File: config.mk
export PLATFORM = ihp-sg13g2
export DESIGN_NAME = nibble_serial_adder_flat
export DESIGN_NICKNAME = d
export VERILOG_FILES = /design/src/rtl/nibble_serial_adder_if.sv /design/src/rtl/nibble_serial_adder.sv /design/src/flat_wrapper.sv
export SDC_FILE = /design/constraint.sdc
export NUM_CORES = 1
export LEC_CHECK = 0
export BUFFER_PORTS_ARGS = -buffer_cell sg13g2_buf_2
export CORE_MARGIN = 20
export CORE_UTILIZATION = 45
export CTS_CLUSTER_DIAMETER = 30
export CTS_CLUSTER_SIZE = 8
export DETAILED_ROUTE_END_ITERATION = 10
export GPL_ROUTABILITY_DRIVEN = 1
export GPL_TIMING_DRIVEN = 1
export PLACE_DENSITY = 0.66
export SLEW_MARGIN = 20
export SYNTH_ARGS = -nofsm -noshare
export SYNTH_HDL_FRONTEND = slang
export SYNTH_SLANG_ARGS = --single-unit
File: constraint.sdc
create_clock -name clk -period 1.5 [get_ports clk]
set_clock_uncertainty 0.2 [all_clocks]
set_input_delay 0.075 -clock clk [delete_from_list [all_inputs] [get_ports clk]]
set_output_delay 0.075 -clock clk [all_outputs]
set_load 0.05 [all_outputs]
File: src/rtl/nibble_serial_adder_if.sv
// Operand/result handshake and adder-side bus for nibble_serial_adder.
// NIBBLE_SERIAL_ADDER_SUB_EN adds the sub request bit.
interface nibble_serial_adder_if #(
    parameter int NIBBLES = 4
);
    localparam int WIDTH = 4 * NIBBLES;

    logic             in_valid;
    logic             in_ready;
    logic [WIDTH-1:0] a_in;
    logic [WIDTH-1:0] b_in;
    logic             cin;
`ifdef NIBBLE_SERIAL_ADDER_SUB_EN
    logic             sub;
`endif
    logic [3:0]       add_r1;
    logic [3:0]       add_r2;
    logic             add_ci;
    logic [3:0]       add_sum;
    logic             add_carry;
    logic             out_valid;
    logic             out_ready;
    logic [WIDTH-1:0] result;
    logic             cout;
    logic             ovf;

`ifdef NIBBLE_SERIAL_ADDER_SUB_EN
    modport slave (
        input  in_valid, a_in, b_in, cin, sub, add_sum, add_carry, out_ready,
        output in_ready, add_r1, add_r2, add_ci, out_valid, result, cout, ovf
    );
    modport master (
        output in_valid, a_in, b_in, cin, sub, add_sum, add_carry, out_ready,
        input  in_ready, add_r1, add_r2, add_ci, out_valid, result, cout, ovf
    );
`else
    modport slave (
        input  in_valid, a_in, b_in, cin, add_sum, add_carry, out_ready,
        output in_ready, add_r1, add_r2, add_ci, out_valid, result, cout, ovf
    );
    modport master (
        output in_valid, a_in, b_in, cin, add_sum, add_carry, out_ready,
        input  in_ready, add_r1, add_r2, add_ci, out_valid, result, cout, ovf
    );
`endif
endinterface

File: src/rtl/nibble_serial_adder.sv
// Sequences a WIDTH-bit add through a shared 4-bit adder, LSB nibble first.
// Define NIBBLE_SERIAL_ADDER_SUB_EN to add the sub (A-B) request.
module nibble_serial_adder #(
    parameter int NIBBLES = 4
) (
    input logic                   clk,
    input logic                   rst,
    nibble_serial_adder_if.slave  bus
);
    localparam int WIDTH = 4 * NIBBLES;
    localparam int IDX_W = (NIBBLES > 1) ? $clog2(NIBBLES) : 1;
    localparam logic [IDX_W-1:0] LAST_IDX = IDX_W'(NIBBLES - 1);

    typedef enum logic [1:0] {IDLE, ADD, DONE} state_t;

    state_t           state;
    state_t           state_next;
    logic [IDX_W-1:0] idx;
    logic [WIDTH-1:0] a_reg;
    logic [WIDTH-1:0] b_reg;
    logic             cin_reg;
    logic             carry_reg;
    logic [WIDTH-1:0] result_reg;
    logic             cout_reg;
    logic             ovf_reg;
    logic             sub_reg;
    logic [3:0]       a_nib;
    logic [3:0]       b_nib;
    logic             b_msb;

`ifdef NIBBLE_SERIAL_ADDER_SUB_EN
    always_ff @(posedge clk) begin
        if (rst) begin
            sub_reg <= 1'b0;
        end else if (state == IDLE && bus.in_valid) begin
            sub_reg <= bus.sub;
        end
    end
`else
    assign sub_reg = 1'b0;
`endif

    // Subtraction adds the one's complement of B, so its sign flips too.
    assign b_msb = b_reg[WIDTH-1] ^ sub_reg;

    always_comb begin
        a_nib = '0;
        b_nib = '0;
        for (int n = 0; n < NIBBLES; n++) begin
            if (idx == IDX_W'(n)) begin
                a_nib = a_reg[4*n +: 4];
                b_nib = b_reg[4*n +: 4];
            end
        end
    end

    always_ff @(posedge clk) begin
        if (rst) begin
            state <= IDLE;
        end else begin
            state <= state_next;
        end
    end

    always_comb begin
        state_next    = state;
        bus.in_ready  = 1'b0;
        bus.out_valid = 1'b0;
        bus.add_r1    = 4'h0;
        bus.add_r2    = 4'h0;
        bus.add_ci    = 1'b0;
        case (state)
            IDLE: begin
                bus.in_ready = 1'b1;
                if (bus.in_valid) begin
                    state_next = ADD;
                end
            end
            ADD: begin
                bus.add_r1 = a_nib;
                bus.add_r2 = sub_reg ? ~b_nib : b_nib;
                if (idx == '0) begin
                    bus.add_ci = sub_reg | cin_reg;
                end else begin
                    bus.add_ci = carry_reg;
                end
                if (idx == LAST_IDX) begin
                    state_next = DONE;
                end
            end
            DONE: begin
                bus.out_valid = 1'b1;
                if (bus.out_ready) begin
                    state_next = IDLE;
                end
            end
            default: state_next = IDLE;
        endcase
    end

    always_ff @(posedge clk) begin
        if (rst) begin
            idx        <= '0;
            a_reg      <= '0;
            b_reg      <= '0;
            cin_reg    <= 1'b0;
            carry_reg  <= 1'b0;
            result_reg <= '0;
            cout_reg   <= 1'b0;
            ovf_reg    <= 1'b0;
        end else begin
            case (state)
                IDLE: begin
                    if (bus.in_valid) begin
                        a_reg   <= bus.a_in;
                        b_reg   <= bus.b_in;
                        cin_reg <= bus.cin;
                        idx     <= '0;
                    end
                end
                ADD: begin
                    for (int n = 0; n < NIBBLES; n++) begin
                        if (idx == IDX_W'(n)) begin
                            result_reg[4*n +: 4] <= bus.add_sum;
                        end
                    end
                    carry_reg <= bus.add_carry;
                    idx       <= idx + IDX_W'(1);
                    // Top nibble: its sum bit 3 is the result sign bit.
                    if (idx == LAST_IDX) begin
                        cout_reg <= bus.add_carry;
                        ovf_reg  <= (a_reg[WIDTH-1] == b_msb) &&
                                    (bus.add_sum[3] != a_reg[WIDTH-1]);
                    end
                end
                default: ;
            endcase
        end
    end

    assign bus.result = result_reg;
    assign bus.cout   = cout_reg;
    assign bus.ovf    = ovf_reg;

endmodule

File: src/flat_wrapper.sv
// flat-port wrapper written by rule: the top's interface ports become plain ports
module nibble_serial_adder_flat 
#(
    parameter int NIBBLES = 4
)
  (clk, rst, bus_in_valid, bus_a_in, bus_b_in, bus_cin, bus_add_sum, bus_add_carry, bus_out_ready, bus_in_ready, bus_add_r1, bus_add_r2, bus_add_ci, bus_out_valid, bus_result, bus_cout, bus_ovf);
  nibble_serial_adder_if #(.NIBBLES(NIBBLES)) bus_i ();
  input logic clk;
  input logic rst;
  input wire logic [$bits(bus_i.in_valid)-1:0] bus_in_valid;
  input wire logic [$bits(bus_i.a_in)-1:0] bus_a_in;
  input wire logic [$bits(bus_i.b_in)-1:0] bus_b_in;
  input wire logic [$bits(bus_i.cin)-1:0] bus_cin;
  input wire logic [$bits(bus_i.add_sum)-1:0] bus_add_sum;
  input wire logic [$bits(bus_i.add_carry)-1:0] bus_add_carry;
  input wire logic [$bits(bus_i.out_ready)-1:0] bus_out_ready;
  output wire logic [$bits(bus_i.in_ready)-1:0] bus_in_ready;
  output wire logic [$bits(bus_i.add_r1)-1:0] bus_add_r1;
  output wire logic [$bits(bus_i.add_r2)-1:0] bus_add_r2;
  output wire logic [$bits(bus_i.add_ci)-1:0] bus_add_ci;
  output wire logic [$bits(bus_i.out_valid)-1:0] bus_out_valid;
  output wire logic [$bits(bus_i.result)-1:0] bus_result;
  output wire logic [$bits(bus_i.cout)-1:0] bus_cout;
  output wire logic [$bits(bus_i.ovf)-1:0] bus_ovf;
  assign bus_i.in_valid = bus_in_valid;
  assign bus_i.a_in = bus_a_in;
  assign bus_i.b_in = bus_b_in;
  assign bus_i.cin = bus_cin;
  assign bus_i.add_sum = bus_add_sum;
  assign bus_i.add_carry = bus_add_carry;
  assign bus_i.out_ready = bus_out_ready;
  assign bus_in_ready = bus_i.in_ready;
  assign bus_add_r1 = bus_i.add_r1;
  assign bus_add_r2 = bus_i.add_r2;
  assign bus_add_ci = bus_i.add_ci;
  assign bus_out_valid = bus_i.out_valid;
  assign bus_result = bus_i.result;
  assign bus_cout = bus_i.cout;
  assign bus_ovf = bus_i.ovf;
  nibble_serial_adder #(.NIBBLES(NIBBLES)) u_core (.clk(clk), .rst(rst), .bus(bus_i));
endmodule
### Word level (Yosys, flattened, before mapping)

Cells that the tools add are included.

| word-level totals | value |
|---|---|
| register bits | 56 |
| input port bits | 42 |
| RAM bits | 0 |
| memories kept | 0 |
| memory bits (read-only) | 0 |
| output and inout port bits | 29 |
| latch bits | 0 |
| logic and storage cells | 54 |

| cells by class | value |
|---|---|
| divide/modulo/power cells | 0 |
| shifts and indexed selects | 0 |
| multiply operators | 0 |
| $lt $le $gt $ge | 0 |
| mux-type cells | 20 |
| equality and inequality tests | 10 |
| bitwise operators | 0 |
| reductions and logical operators | 11 |
| add/sub/neg operators | 1 |

Operators with widths:

| operator | count |
|---|---|
| $mux W4 | 10 |
| $reduce_and A2 Y1 | 6 |
| $mux W2 | 4 |
| $eq A2 B2 Y1 const B | 3 |
| $pmux W2 S3 | 1 |
| $eq A2 B1 Y1 const B | 2 |
| $logic_not A2 Y1 | 2 |
| $mux W1 | 4 |
| $ne A2 B2 Y1 const B | 2 |
| $pmux W2 S2 | 1 |
| $reduce_and A3 Y1 | 1 |
| $add A2 B1 Y2 const B | 1 |
| $ne A2 B1 Y1 const B | 1 |
| $reduce_bool A2 Y1 | 1 |
| $eq A1 B1 Y1 | 1 |
| $logic_and A1 B1 Y1 | 1 |
| $ne A1 B1 Y1 | 1 |

### Logic depth before layout (Yosys ltp)

Gate-level depths: netlist (run 1).

| depth | value |
|---|---|
| depth after elaboration | 6 |
| gate-level depth with buffers | 6 |

### Worst setup path after synthesis (run 1)

No wires, ideal clock.

| path | value |
|---|---|
| path kind | register -> register |
| start point | reg u_core.state[0] |
| end point | reg u_core.b_reg[14] |
| setup time | 126 ps |
| cell stages (with the launch flop) | 7 |
| data required time | 1,174 ps |
| data arrival time | 1,078 ps |
| clock period less this slack | 1,404 ps |
| path slack | 96 ps |
| cell sequence | dfrbpq_1 nor2_1 and2_1 buf_4 buf_8 nand2_1 a21oi_1 |

| between the ends | value |
|---|---|
| longest elaborated chain between the ends | 2 |

RTL lines:

| what | line | source |
|---|---|---|
| start: declaration | nibble_serial_adder.sv:16 | `state_t state;` |
| start signal: assignment | nibble_serial_adder.sv:61 | `state <= state_next;` |
| $logic_not A2 Y1 | nibble_serial_adder.sv:112 | `case (state)` |
| $reduce_and A2 Y1 (no source line) | -- |  |
| end signal: assignment | nibble_serial_adder.sv:116 | `b_reg <= bus.b_in;` |
| end: declaration | nibble_serial_adder.sv:20 | `logic [WIDTH-1:0] b_reg;` |

Every way passes these cells.
A chain may end at the register's enable or synchronous reset.

### Worst setup path after layout (run 1)

| path | value |
|---|---|
| start point | reg u_core.idx[0] |
| end point | out bus_add_r2[2] |

| between the ends | value |
|---|---|
| longest elaborated chain between the ends | 6 |
| elaborated cells on any way between the ends | 9 |
| those cells by class | eq/ne: 3; mux: 5; reduce/logical: 1 |

RTL lines:

| what | line | source |
|---|---|---|
| start: declaration | nibble_serial_adder.sv:18 | `logic [IDX_W-1:0] idx;` |
| start signal: assignment | nibble_serial_adder.sv:128 | `idx <= idx + IDX_W'(1);` |
| $logic_not A2 Y1 | nibble_serial_adder.sv:50 | `if (idx == IDX_W'(n)) begin` |
| $mux W4 (3 in series) | nibble_serial_adder.sv:50 |  |
| $mux W4 * | nibble_serial_adder.sv:50 |  |
| $mux W4 * | nibble_serial_adder.sv:72 | `case (state)` |
| end: declaration | flat_wrapper.sv:19 | `output wire logic [$bits(bus_i.add_r2)-1:0] bus_add_r2;` |

Mark *: on every way between the ends. The rest lies on a longest branch, timed or not.

==> impl_results.md, run 1 <==
* Routability Congestion at 0.538
* Hold Crit Class: flip-flop to flip-flop
* CTS tree: done
* Synth top area share at 56.3%
* DR vias/cell at 5.05
* Mux share of post-synthesis cell area at 7.74%
* Status: finished clean
* IO buf count at 70
* Max Fclk at 709 MHz
* Synthesized area per cell at between 15 and 20 µm²
* Clock share of power at 17.7%
* Min cycle time layout at 1410 ps
* Die area at 20800 µm²
* Pre-CTS WS at 198 ps
* Req. time, crit path at 1220 ps
* Detailed-route DRC error count at 0
* Routed length per instance at 21.6 µm
* Power Dens Cells at roughly 450 nW/µm²
* Detail Route Antenna Nets at 0
* Antenna violations before repair at 0
* P&R area growth vs syn at 37.5%
* Synth top area cells: dfrbpq_1 (56%), nand2_1 (14%), a21oi_1 (9.9%)
* Largest net degree at the start of global routing at 9
* Max Slew Vio Count at 0
* Layout fillers at between 500 and 600
* Xor and xnor area share after synthesis at 0%
* Max-fanout violation count at 0
* Final Cycle Share at ~94%
* Initial core utilization at 47.8%
* Seq cells post-synth at 56
* Critical Path Start Type: flip-flop
* RSZ-0062 raised after global routing: false
* Core area at 10200 µm²
* Vias at 2312
* Share of post-route cells with drive strength above 1 at 18.8%
* DRT Pass-1 Iters at 4
* Fin worst setup slack at roughly 90 ps
* Max Buffers Root-to-Sink at 2
* I/O Pins at just over 70
* Netlist cell types at 24
* Largest family of logic cells by synthesized area: simple AND/OR/NAND/NOR gates
* First-pass GRT wire length at 15800 µm
* Hold Crit Depth at 2
* Seq pwr share at 70.7%
* Leakage at around 260 nW
* Total global-route track usage at 6.58%
* Synthesized instance count at 276
* Ys Warns at 1
* Simple-Gate Fraction of Synth Area at between 20% and 30%
* Setup violators final at 0
* Setup TNS at 0 ps
* Pint at between 2 and 2.5 mW
* Top FF cell, synth: dfrbpq_1
* Post-CTS Setup Inserts at 0
* Cell Area, Synth at 4880 µm²
* Metal2 wire length at 5490 µm
* Switching power at 0.503 mW
* Fraction of power consumed by combinational cells at 11.6%
* Yosys top cell by area: dfrbpq_1
* Metal3 routed WL at 4270 µm
* Worst r2r path cells at 5
* Switch share at 16.8%
* Crit Path Class: flip-flop to primary output
* Max-cap violations at 0
* Endpoints failing hold at 0
* Slew @ Worst Pin at about 280 ps
* Clock H-tree levels at 3
* Setup crit end kind: primary output
* Gr ovfl total at 0
* Clock Latency Late Sink at between 200 and 250 ps
* Finished Core Util at 65.8%
* Cts bufs inserted at 9
* Detailed Route Iter0 Violations at 80
* Most frequent cell after synthesis: nand2_1
* Post-Layout Inst Area at 6700 µm²
* Root Driver: buf_4
* Tap Count at 0
* Dpl cell area at 5880 µm²
* Chip height at between 100 and 150 µm
* Compound-Gate Fraction of Synth Area at 10.5%
* TritonCTS sink count at 56
* Routed wl Metal4 at around 120 µm
* Top post-synthesis cells by count: nand2_1 (95), dfrbpq_1 (56), a21oi_1 (53)
* Die Width at around 140 µm
* Clock-pin slew of the registers on the worst-case setup and hold paths at 50 ps
* HPWL Detailed at 7380 µm
* Rows at 26
* Largest vdd supply drop at 0.00447 V
* Crit path max fanout at 7
* Nets@finish at 502
* Sequential share of the synthesized area at 56.3%
* ANT cells at 0
* DRT Wirelength at 9870 µm
* Vias in the first global route at 2526
* Max transition margin at 89.0%
* Worst EP arrival at roughly 1100 ps
## metrics by stage
step	std cells	power, mW	hold WS, ps
floorplan	331	2.34	-19.2
global placement	407	2.42	30.4
detailed placement	407	2.42	35.3
CTS	458	3.01	105
global route	458	3.09	121
finish	458	2.99	103
## cell families (layout without fill, tap and decap cells)
family,count (synthesis),after routing
AOI/OAI and AO/OA,56,56
muxes,12,12
and+or+nand+nor,132,132
buffers and inverters,19,146
other,1,56
DFF,56,56
## critical path: stages (launching register included)
cell and delay (ps):
dfrbpq_1 250, buf_1 190, mux4_1 260, and2_1 80
buf_2 130
## metal layers
| layer | GRT usage, % | vias to the layer above | part of all wire [%] |
|---|---|---|---|
| Metal2 | 16.7 | 1002 | 56 |
| Metal4 | 0 | 0 | 1.2 |
| Metal3 | 10.4 | 30 | 43 |
| Metal1 | - | 1280 | - |
| Metal5 | 0 | - | 0 |
## worst paths after layout
check / start / to / slack [ps]
worst min-delay path: u_core.bus.cout / u_core.bus.cout / 100
worst max-delay path: u_core.idx[0] / bus_add_r2[2] / 90
worst max register to register: u_core.state[0] / u_core.cin_reg / 140
worst min register to register: u_core.bus.cout / u_core.bus.cout / 100
## repair_timing
action / CTS / global route
endpoints found under the setup margin: 1 / 6
endpoints found under the hold margin: 56 / 0
hold buffers: 42 / 0
gates resized for setup: 1 / 4
pin swaps: 0 / 1
## cells in the final DEF, fill, tap and decap left out, types with 4 or more instances in the layout
| cell type | netlist | final |
|---|---|---|
| nand2_1 | 95 | 95 |
| buf_2 | 3 | 73 |
| dfrbpq_1 | 56 | 56 |
| tiehi | 1 | 56 |
| a21oi_1 | 53 | 53 |
| dlygate4sd3_1 | 0 | 42 |
| buf_1 | 9 | 21 |
| buf_4 | 3 | 9 |
| mux4_1 | 8 | 8 |
| and2_1 | 9 | 8 |
| nor2_1 | 9 | 8 |
| nor2b_1 | 6 | 6 |
| nand3_1 | 5 | 5 |
| mux2_1 | 4 | 4 |
## cell type report
type	instances	area, µm²	area share [%]
inverters	1	5.44	0.0812
flip-flops and latches	56	2740	40.9
repair buffers	136	1500	22.4
multi-input cells	200	1920	28.6
tie cells	56	406	6.06
clock buffers	9	131	1.95
## power by group through the flow
| stage | logic (mW) | registers, mW | clock network, mW |
|---|---|---|---|
| CTS | 0.342 | 2.12 | 0.547 |
| finish | 0.346 | 2.12 | 0.530 |
| global route | 0.378 | 2.12 | 0.589 |
| detailed placement | 0.275 | 2.15 | 0 |
| floorplan | 0.184 | 2.15 | 0 |
| global placement | 0.273 | 2.15 | 0 |
Note: power is estimated with default switching activity, not from simulation.
==> run 2: changes to the inputs <==
--- a/config.mk
+++ b/config.mk
@@ -6,14 +6,16 @@
 export NUM_CORES = 1
 export LEC_CHECK = 0
 export BUFFER_PORTS_ARGS = -buffer_cell sg13g2_buf_2
+export CELL_PAD_IN_SITES_DETAIL_PLACEMENT = 0
+export CELL_PAD_IN_SITES_GLOBAL_PLACEMENT = 1
 export CORE_MARGIN = 20
-export CORE_UTILIZATION = 45
+export CORE_UTILIZATION = 43
 export CTS_CLUSTER_DIAMETER = 30
 export CTS_CLUSTER_SIZE = 8
 export DETAILED_ROUTE_END_ITERATION = 10
 export GPL_ROUTABILITY_DRIVEN = 1
 export GPL_TIMING_DRIVEN = 1
-export PLACE_DENSITY = 0.66
+export PLACE_DENSITY = 0.78
 export SLEW_MARGIN = 20
 export SYNTH_ARGS = -nofsm -noshare
 export SYNTH_HDL_FRONTEND = slang
==> run 2 against run 1 <==
Routed wire length rose by 1.9%. Clock power barely moved. First-iteration DRC count did not move. Via count rose by 0.22%. Total power rose by 0.34%. Clock-buffer cell count did not move. Worst hold slack got worse by 3.3 ps. Critical endpoint is now bus_add_r1[2].
==> impl_results.md, run 2 (synthesized netlist as in run 1, its figures left out) <==
* Chip height at 146 µm (+1.7%)
* Buf/Inv on CP at 2 (unchanged)
* Min cycle time layout at 1410 ps (-0.848 ps)
* Worst EP arrival at 1130 ps (about the same)
* Req. time, crit path at 1220 ps (about the same)
* Tap Count at 0 (unchanged)
* Max Slew Vio Count at 0 (unchanged)
* Max Buffers Root-to-Sink at 2 (unchanged)
* Endpoints failing hold at 0 (unchanged)
* Vias at 2317 (+0.22%)
* Detail Route Antenna Nets at 0 (unchanged)
* Core area at 10800 µm² (+6.2%)
* Max transition margin at 88.7% (-0.31 points)
* DR vias/cell at 5.04 (-0.22%)
* Slew @ Worst Pin at 283 ps (+7.73 ps)
* Finished Core Util at 62.4% (-3.4 points)
* Vias in the first global route at 2444 (-3.2%)
* Status: finished clean
* Detailed-route DRC error count at 0 (unchanged)
* Rows at 27 (+3.8%)
* IO buf count at 70 (unchanged)
* Hold Crit Class: flip-flop to flip-flop
* Layout fillers at 581 (+15%)
* RSZ-0062 raised after global routing: false
* Levels on crit path at 4 (unchanged)
* Largest net degree at the start of global routing at 9 (unchanged)
* Crit path max fanout at 8 (+1)
* Initial core utilization at 45.0% (-2.8 points)
* DRT Wirelength at 10100 µm (+1.9%)
* Most common cell after layout, fill and taps aside: nand2_1
* ANT cells at 0 (unchanged)
* Nets@finish at 504 (+0.40%)
* Crit Path Class: flip-flop to primary output
* Critical path's top delay family: buffers and inverters
* Crit path largest cell delay at 280 ps (+20 ps)
* Multi-input logic area at 1910 µm² (-0.28%)
* Critical Path Start Type: flip-flop
* Setup crit end kind: primary output
* Share of post-route cells with drive strength above 1 at 19.1% (+0.35 points)
* Worst r2r path cells at 5 (unchanged)
* DRT Pass-1 Iters at 4 (unchanged)
* Total global-route track usage at 6.42% (-0.16 points)
* Routability Congestion at 0.512 (-4.8%)
* Max-fanout violation count at 0 (unchanged)
* Clock-pin slew of the registers on the worst-case setup and hold paths at 50 ps (about the same)
* Setup violators final at 0 (unchanged)
* Flop2flop setup slack at 180 ps (+40 ps)
* Root Driver: buf_4
* First-pass GRT wire length at 15400 µm (-2.1%)
* Cts bufs inserted at 9 (unchanged)
* Hold Crit Depth at 2 (unchanged)
* Reg area at 2750 µm² (about the same)
* Power Dens Cells at 445 nW/µm² (-0.41%)
* Max Fclk at 710 MHz (about the same)
* Clock H-tree levels at 3 (unchanged)
* Leakage at 293 nW (+14%)
* HPWL Detailed at 7580 µm (+2.7%)
* TritonCTS sink count at 56 (unchanged)
* Max-cap violations at 0 (unchanged)
* DP Cell Count at 410 (+0.74%)
* CTS tree: done
* Antenna violations before repair at 0 (unchanged)
* I/O Pins at 71 (unchanged)
* Die Width at 146 µm (+1.7%)
* P&R area growth vs syn at 38.6%
* CP cell instances: buf_2 > mux4_1 > and2_1 > buf_2
* Die area at 21500 µm² (+3.4%)
* Post-CTS Setup Inserts at 0 (unchanged)
* Commonest non-fill, non-tap cells in the layout: nand2_1 (95), buf_2 (73), tiehi (56)
* Routed length per instance at 21.9 µm (+1.5%)
* Gr ovfl total at 0 (unchanged)
* Post-Layout Inst Area at 6760 µm² (+0.76%)
* Largest vdd supply drop at 0.00418 V (-6.5%)
* Non-Filler Instances at 460 (+0.44%)
* Detailed Route Iter0 Violations at 80 (unchanged)
* Final Cycle Share at 93.9% (about the same)
* Setup TNS at 0 ps (unchanged)
* Clock Latency Late Sink at 240 ps (about the same)
* Dpl cell area at 5950 µm² (+1.3%)
* Slowest cell on crit path: dfrbpq_2
* CP most frequent cell: buf_2
## run 2: cell types whose count changed in the layout (fill, tap and decap cells not counted), sizes merged
cell	delta
buf	+3
dlygate4sd3	-1
## run 2: timing repair
action | in CTS | in global routing
hold buffers | 41 | 0
pin swaps | 0 | 0
gates resized for setup | 1 | 1
endpoints found under the setup margin | 5 | 4
endpoints found under the hold margin | 56 | 0
gates cloned | 0 | 0
## run 2: worst reg2reg max path: stages, from the launching register on
cell and delay (ps):
dfrbpq_1 240, nor2_1 150, and2_1 230, buf_1 210, nand2_1 90, a21oi_1 80
## run 2: per-layer routing
metal,part of all wire (%),global-route usage [%],vias to the layer above,routed length [µm]
Metal3,40,9.20,22,4030
Metal1,-,-,1282,-
Metal5,0,0,-,0
Metal2,59,17.5,1013,5950
Metal4,0.71,0,0,71
## run 2: final timing paths
check / from / end
min: u_core.bus.result[13] / u_core.bus.result[13]
min reg2reg: u_core.bus.result[13] / u_core.bus.result[13]
max reg2reg: u_core.state[0] / u_core.a_reg[5]
max: u_core.idx[0] / bus_add_r1[2]
## run 2: stage by stage
| stage | hold slack [ps] | setup slack, ps | total power [mW] |
|---|---|---|---|
| 2_1_floorplan | -19.2 | 96.0 | 2.34 |
| 3_3_place_gp | 44.3 | 233 | 2.43 |
| 3_5_place_dp | 47.1 | 204 | 2.44 |
| 4_1_cts | 104 | 29.5 | 3.03 |
| 5_1_grt | 116 | 1.40 | 3.11 |
| 6_report | 99.3 | 91.0 | 3.00 |
## run 2: power breakdown
part / switching (mW) / internal [mW]
logic: 0.168 / 0.184
clock network: 0.309 / 0.222
registers: 0.0270 / 2.09
## run 2: layout make-up
| class | count | area share, % |
|---|---|---|
| sequential | 56 | 40.6 |
| multi-input combinational | 200 | 28.3 |
| timing repair buffer | 138 | 23.0 |
| tie | 56 | 6.02 |
| clock buffer | 9 | 1.93 |
| inverter | 1 | 0.0806 |
==> run 3: changes to the inputs <==
--- a/config.mk
+++ b/config.mk
@@ -8,7 +8,7 @@
 export BUFFER_PORTS_ARGS = -buffer_cell sg13g2_buf_2
 export CELL_PAD_IN_SITES_DETAIL_PLACEMENT = 0
 export CELL_PAD_IN_SITES_GLOBAL_PLACEMENT = 1
-export CORE_MARGIN = 20
+export CORE_MARGIN = 22
 export CORE_UTILIZATION = 43
 export CTS_CLUSTER_DIAMETER = 30
 export CTS_CLUSTER_SIZE = 8
==> run 3 against run 2 <==
Design area about the same. Global-route usage decreased by 0.25 points. Core utilization hardly changed. Setup slack got worse by 10 ps. Final cell count grew 0.43%.
==> impl_results.md, run 3 (synthesized netlist as in run 1, its figures left out) <==
* Reg2reg start: u_core.state[0]
* Status: finished clean
* GR Util Metal3 at 9.04% (-0.17 points)
* Non-Filler Instances at 462 (+0.43%)
* Initial core utilization at 45.0% (unchanged)
* Max transition margin at 89.9% (+1.1 points)
* DR vias/cell at 4.99 (-0.95%)
* DRT Pass-1 Iters at 4 (unchanged)
* IO buf count at 70 (unchanged)
* Fin worst setup slack at 80.6 ps (-10.4 ps)
* Pre-CTS WS at 166 ps (-38.4 ps)
* Hold Path Sink: u_core.b_reg[7]
* Setup violators final at 0 (unchanged)
* Most common cell after layout, fill and taps aside: nand2_1
* Share of post-route cells with drive strength above 1 at 18.4% (-0.73 points)
* HPWL Detailed at 7610 µm (+0.38%)
* Die area at 22600 µm² (+5.5%)
* Root Driver: buf_4
* Nets@finish at 506 (+0.40%)
* Req. time, crit path at 1220 ps (about the same)
* Reg-to-reg endpoint: u_core.a_reg[15]
* Max Slew Vio Count at 0 (unchanged)
* Min cycle time layout at 1420 ps (+10.4 ps)
* Setup crit end kind: primary output
* Worst EP arrival at 1140 ps (about the same)
* Max-fanout violation count at 0 (unchanged)
* Antenna violations before repair at 0 (unchanged)
* Metal2 GRT Util at 16.6% (-0.93 points)
* Max Buffers Root-to-Sink at 2 (unchanged)
* Critical Path Start Type: flip-flop
* Hold Crit Depth at 2 (unchanged)
* Setup TNS at 0 ps (unchanged)
* HP Start: u_core.b_reg[7]
* Total global-route track usage at 6.18% (-0.25 points)
* DP Cell Count at 410 (unchanged)
* Slew @ Worst Pin at 254 ps (-28.7 ps)
* First-pass GRT wire length at 15400 µm (-0.28%)
* Hold Crit Class: flip-flop to flip-flop
* Routability Congestion at 0.502 (-2.0%)
* Vias in the first global route at 2449 (+0.20%)
* Max Fclk at 705 MHz (-0.73%)
* Max-cap violations at 0 (unchanged)
* TritonCTS sink count at 56 (unchanged)
* Leakage at 293 nW (+0.16%)
* Commonest non-fill, non-tap cells in the layout: nand2_1 (95), buf_2 (72), dfrbpq_1 (56), tiehi (56), a21oi_1 (53)
* CP cell instances: buf_2 > mux4_1 > and2_1 > buf_2
* Metal4 Track Usage GR at 0% (unchanged)
* GR peak layer: Metal2
* Routed length per instance at 21.5 µm (-1.8%)
* Flop2flop setup slack at 110 ps (-70 ps)
* P&R area growth vs syn at 38.6% (about the same)
* DRT Wirelength at 9920 µm (-1.4%)
* Metal3 routed WL at 4080 µm (+1.1%)
* Largest net degree at the start of global routing at 9 (unchanged)
* Tap Count at 0 (unchanged)
* Final Cycle Share at 94.6% (+0.69 points)
* Largest vdd supply drop at 0.00427 V (+2.1%)
* Routed wl Metal4 at 136 µm (+92%)
* Detail Route Antenna Nets at 0 (unchanged)
* Crit path max fanout at 7 (-1)
* Clock H-tree levels at 3 (unchanged)
* Core area at 10800 µm² (unchanged)
* CP most frequent cell: buf_2
* Rows at 27 (unchanged)
* Chip height at 150 µm (+2.7%)
* CTS tree: done
* Gr ovfl total at 0 (unchanged)
* Die Width at 150 µm (+2.7%)
* Clock-pin slew of the registers on the worst-case setup and hold paths at 60 ps (about the same)
* Metal2 wire length at 5700 µm (-4.2%)
* Clock Latency Late Sink at 240 ps (about the same)
* Cts bufs inserted at 9 (unchanged)
* ANT cells at 0 (unchanged)
* Endpoints failing hold at 0 (unchanged)
* Vias at 2305 (-0.52%)
* I/O Pins at 71 (unchanged)
* Crit Path Class: flip-flop to primary output
* Post-CTS Setup Inserts at 0 (unchanged)
* Slowest cell on crit path: dfrbpq_1
* Power Dens Cells at 444 nW/µm² (-0.14%)
* Worst r2r path cells at 5 (unchanged)
* Detailed-route DRC error count at 0 (unchanged)
* RSZ-0062 raised after global routing: false
* Crit path largest cell delay at 260 ps (-20 ps)
* Detailed Route Iter0 Violations at 109 (+36%)
## run 3: changes by cell type in the layout (fill, tap and decap cells not counted)
cell | before | now
dlygate4sd3_1 | 41 | 43
buf_4 | 9 | 10
buf_8 | 3 | 1
buf_1 | 21 | 23
buf_2 | 73 | 72
dfrbpq_2 | 1 | 0
dfrbpq_1 | 55 | 56
## run 3: where the power goes
| part | total, mW | switching [mW] | internal, mW |
|---|---|---|---|
| Combinational | 0.352 | 0.170 | 0.182 |
| Sequential | 2.12 | 0.0244 | 2.09 |
| Clock | 0.532 | 0.310 | 0.222 |
| Total | 3.00 | 0.504 | 2.50 |
## run 3: how the worst max path moves through the flow
stage | from | to | slack [ps]
after floorplan | u_core.state[0] | u_core.b_reg[14] | 100
after global placement | u_core.state[0] | u_core.bus.result[8] | 200
after detailed placement | u_core.state[0] | u_core.bus.result[8] | 170
after CTS | u_core.idx[0] | bus_add_r2[2] | 40
after global routing | u_core.state[0] | bus_add_r2[0] | 0.6
final | u_core.idx[0] | bus_add_r1[0] | 80
## run 3: final cells by class
cell class | instances | area (µm²)
inverters | 1 | 5.44
repair buffers | 140 | 1560
tie cells | 56 | 406
fillers | 568 | 4070
multi-input cells | 200 | 1910
flip-flops and latches | 56 | 2740
clock buffers | 9 | 131
## run 3: layer usage
layer   up-vias  part of all wire (%)
Metal1     1290                     -
Metal2      993                    57
Metal3       22                    41
Metal4        0                   1.4
Metal5        -                     0
## run 3: what timing repair did
item                       CTS  global route
setup endpoints to repair    2             3
hold buffers                43             0
gates resized for setup      1             1
hold endpoints to repair    56             0
## run 3: worst max-delay path: cells and delay by family (launching register included)
| kind | cells | cell delay (ps) |
|---|---|---|
| buffers and inverters | 2 | 310 |
| flip-flops | 1 | 260 |
| AND/OR/NAND/NOR | 1 | 80 |
| multiplexers | 1 | 250 |
## run 3: stage by stage
stage	power (mW)	utilization [%]	area, µm²	hold slack [ps]
finish	3.00	62.4	6760	99.0
global route	3.10	62.4	6760	118
CTS	3.03	62.4	6750	101
detailed placement	2.43	54.7	5920	46.2
global placement	2.43	54.7	5920	43.0
floorplan	2.34	-	5270	-19.2
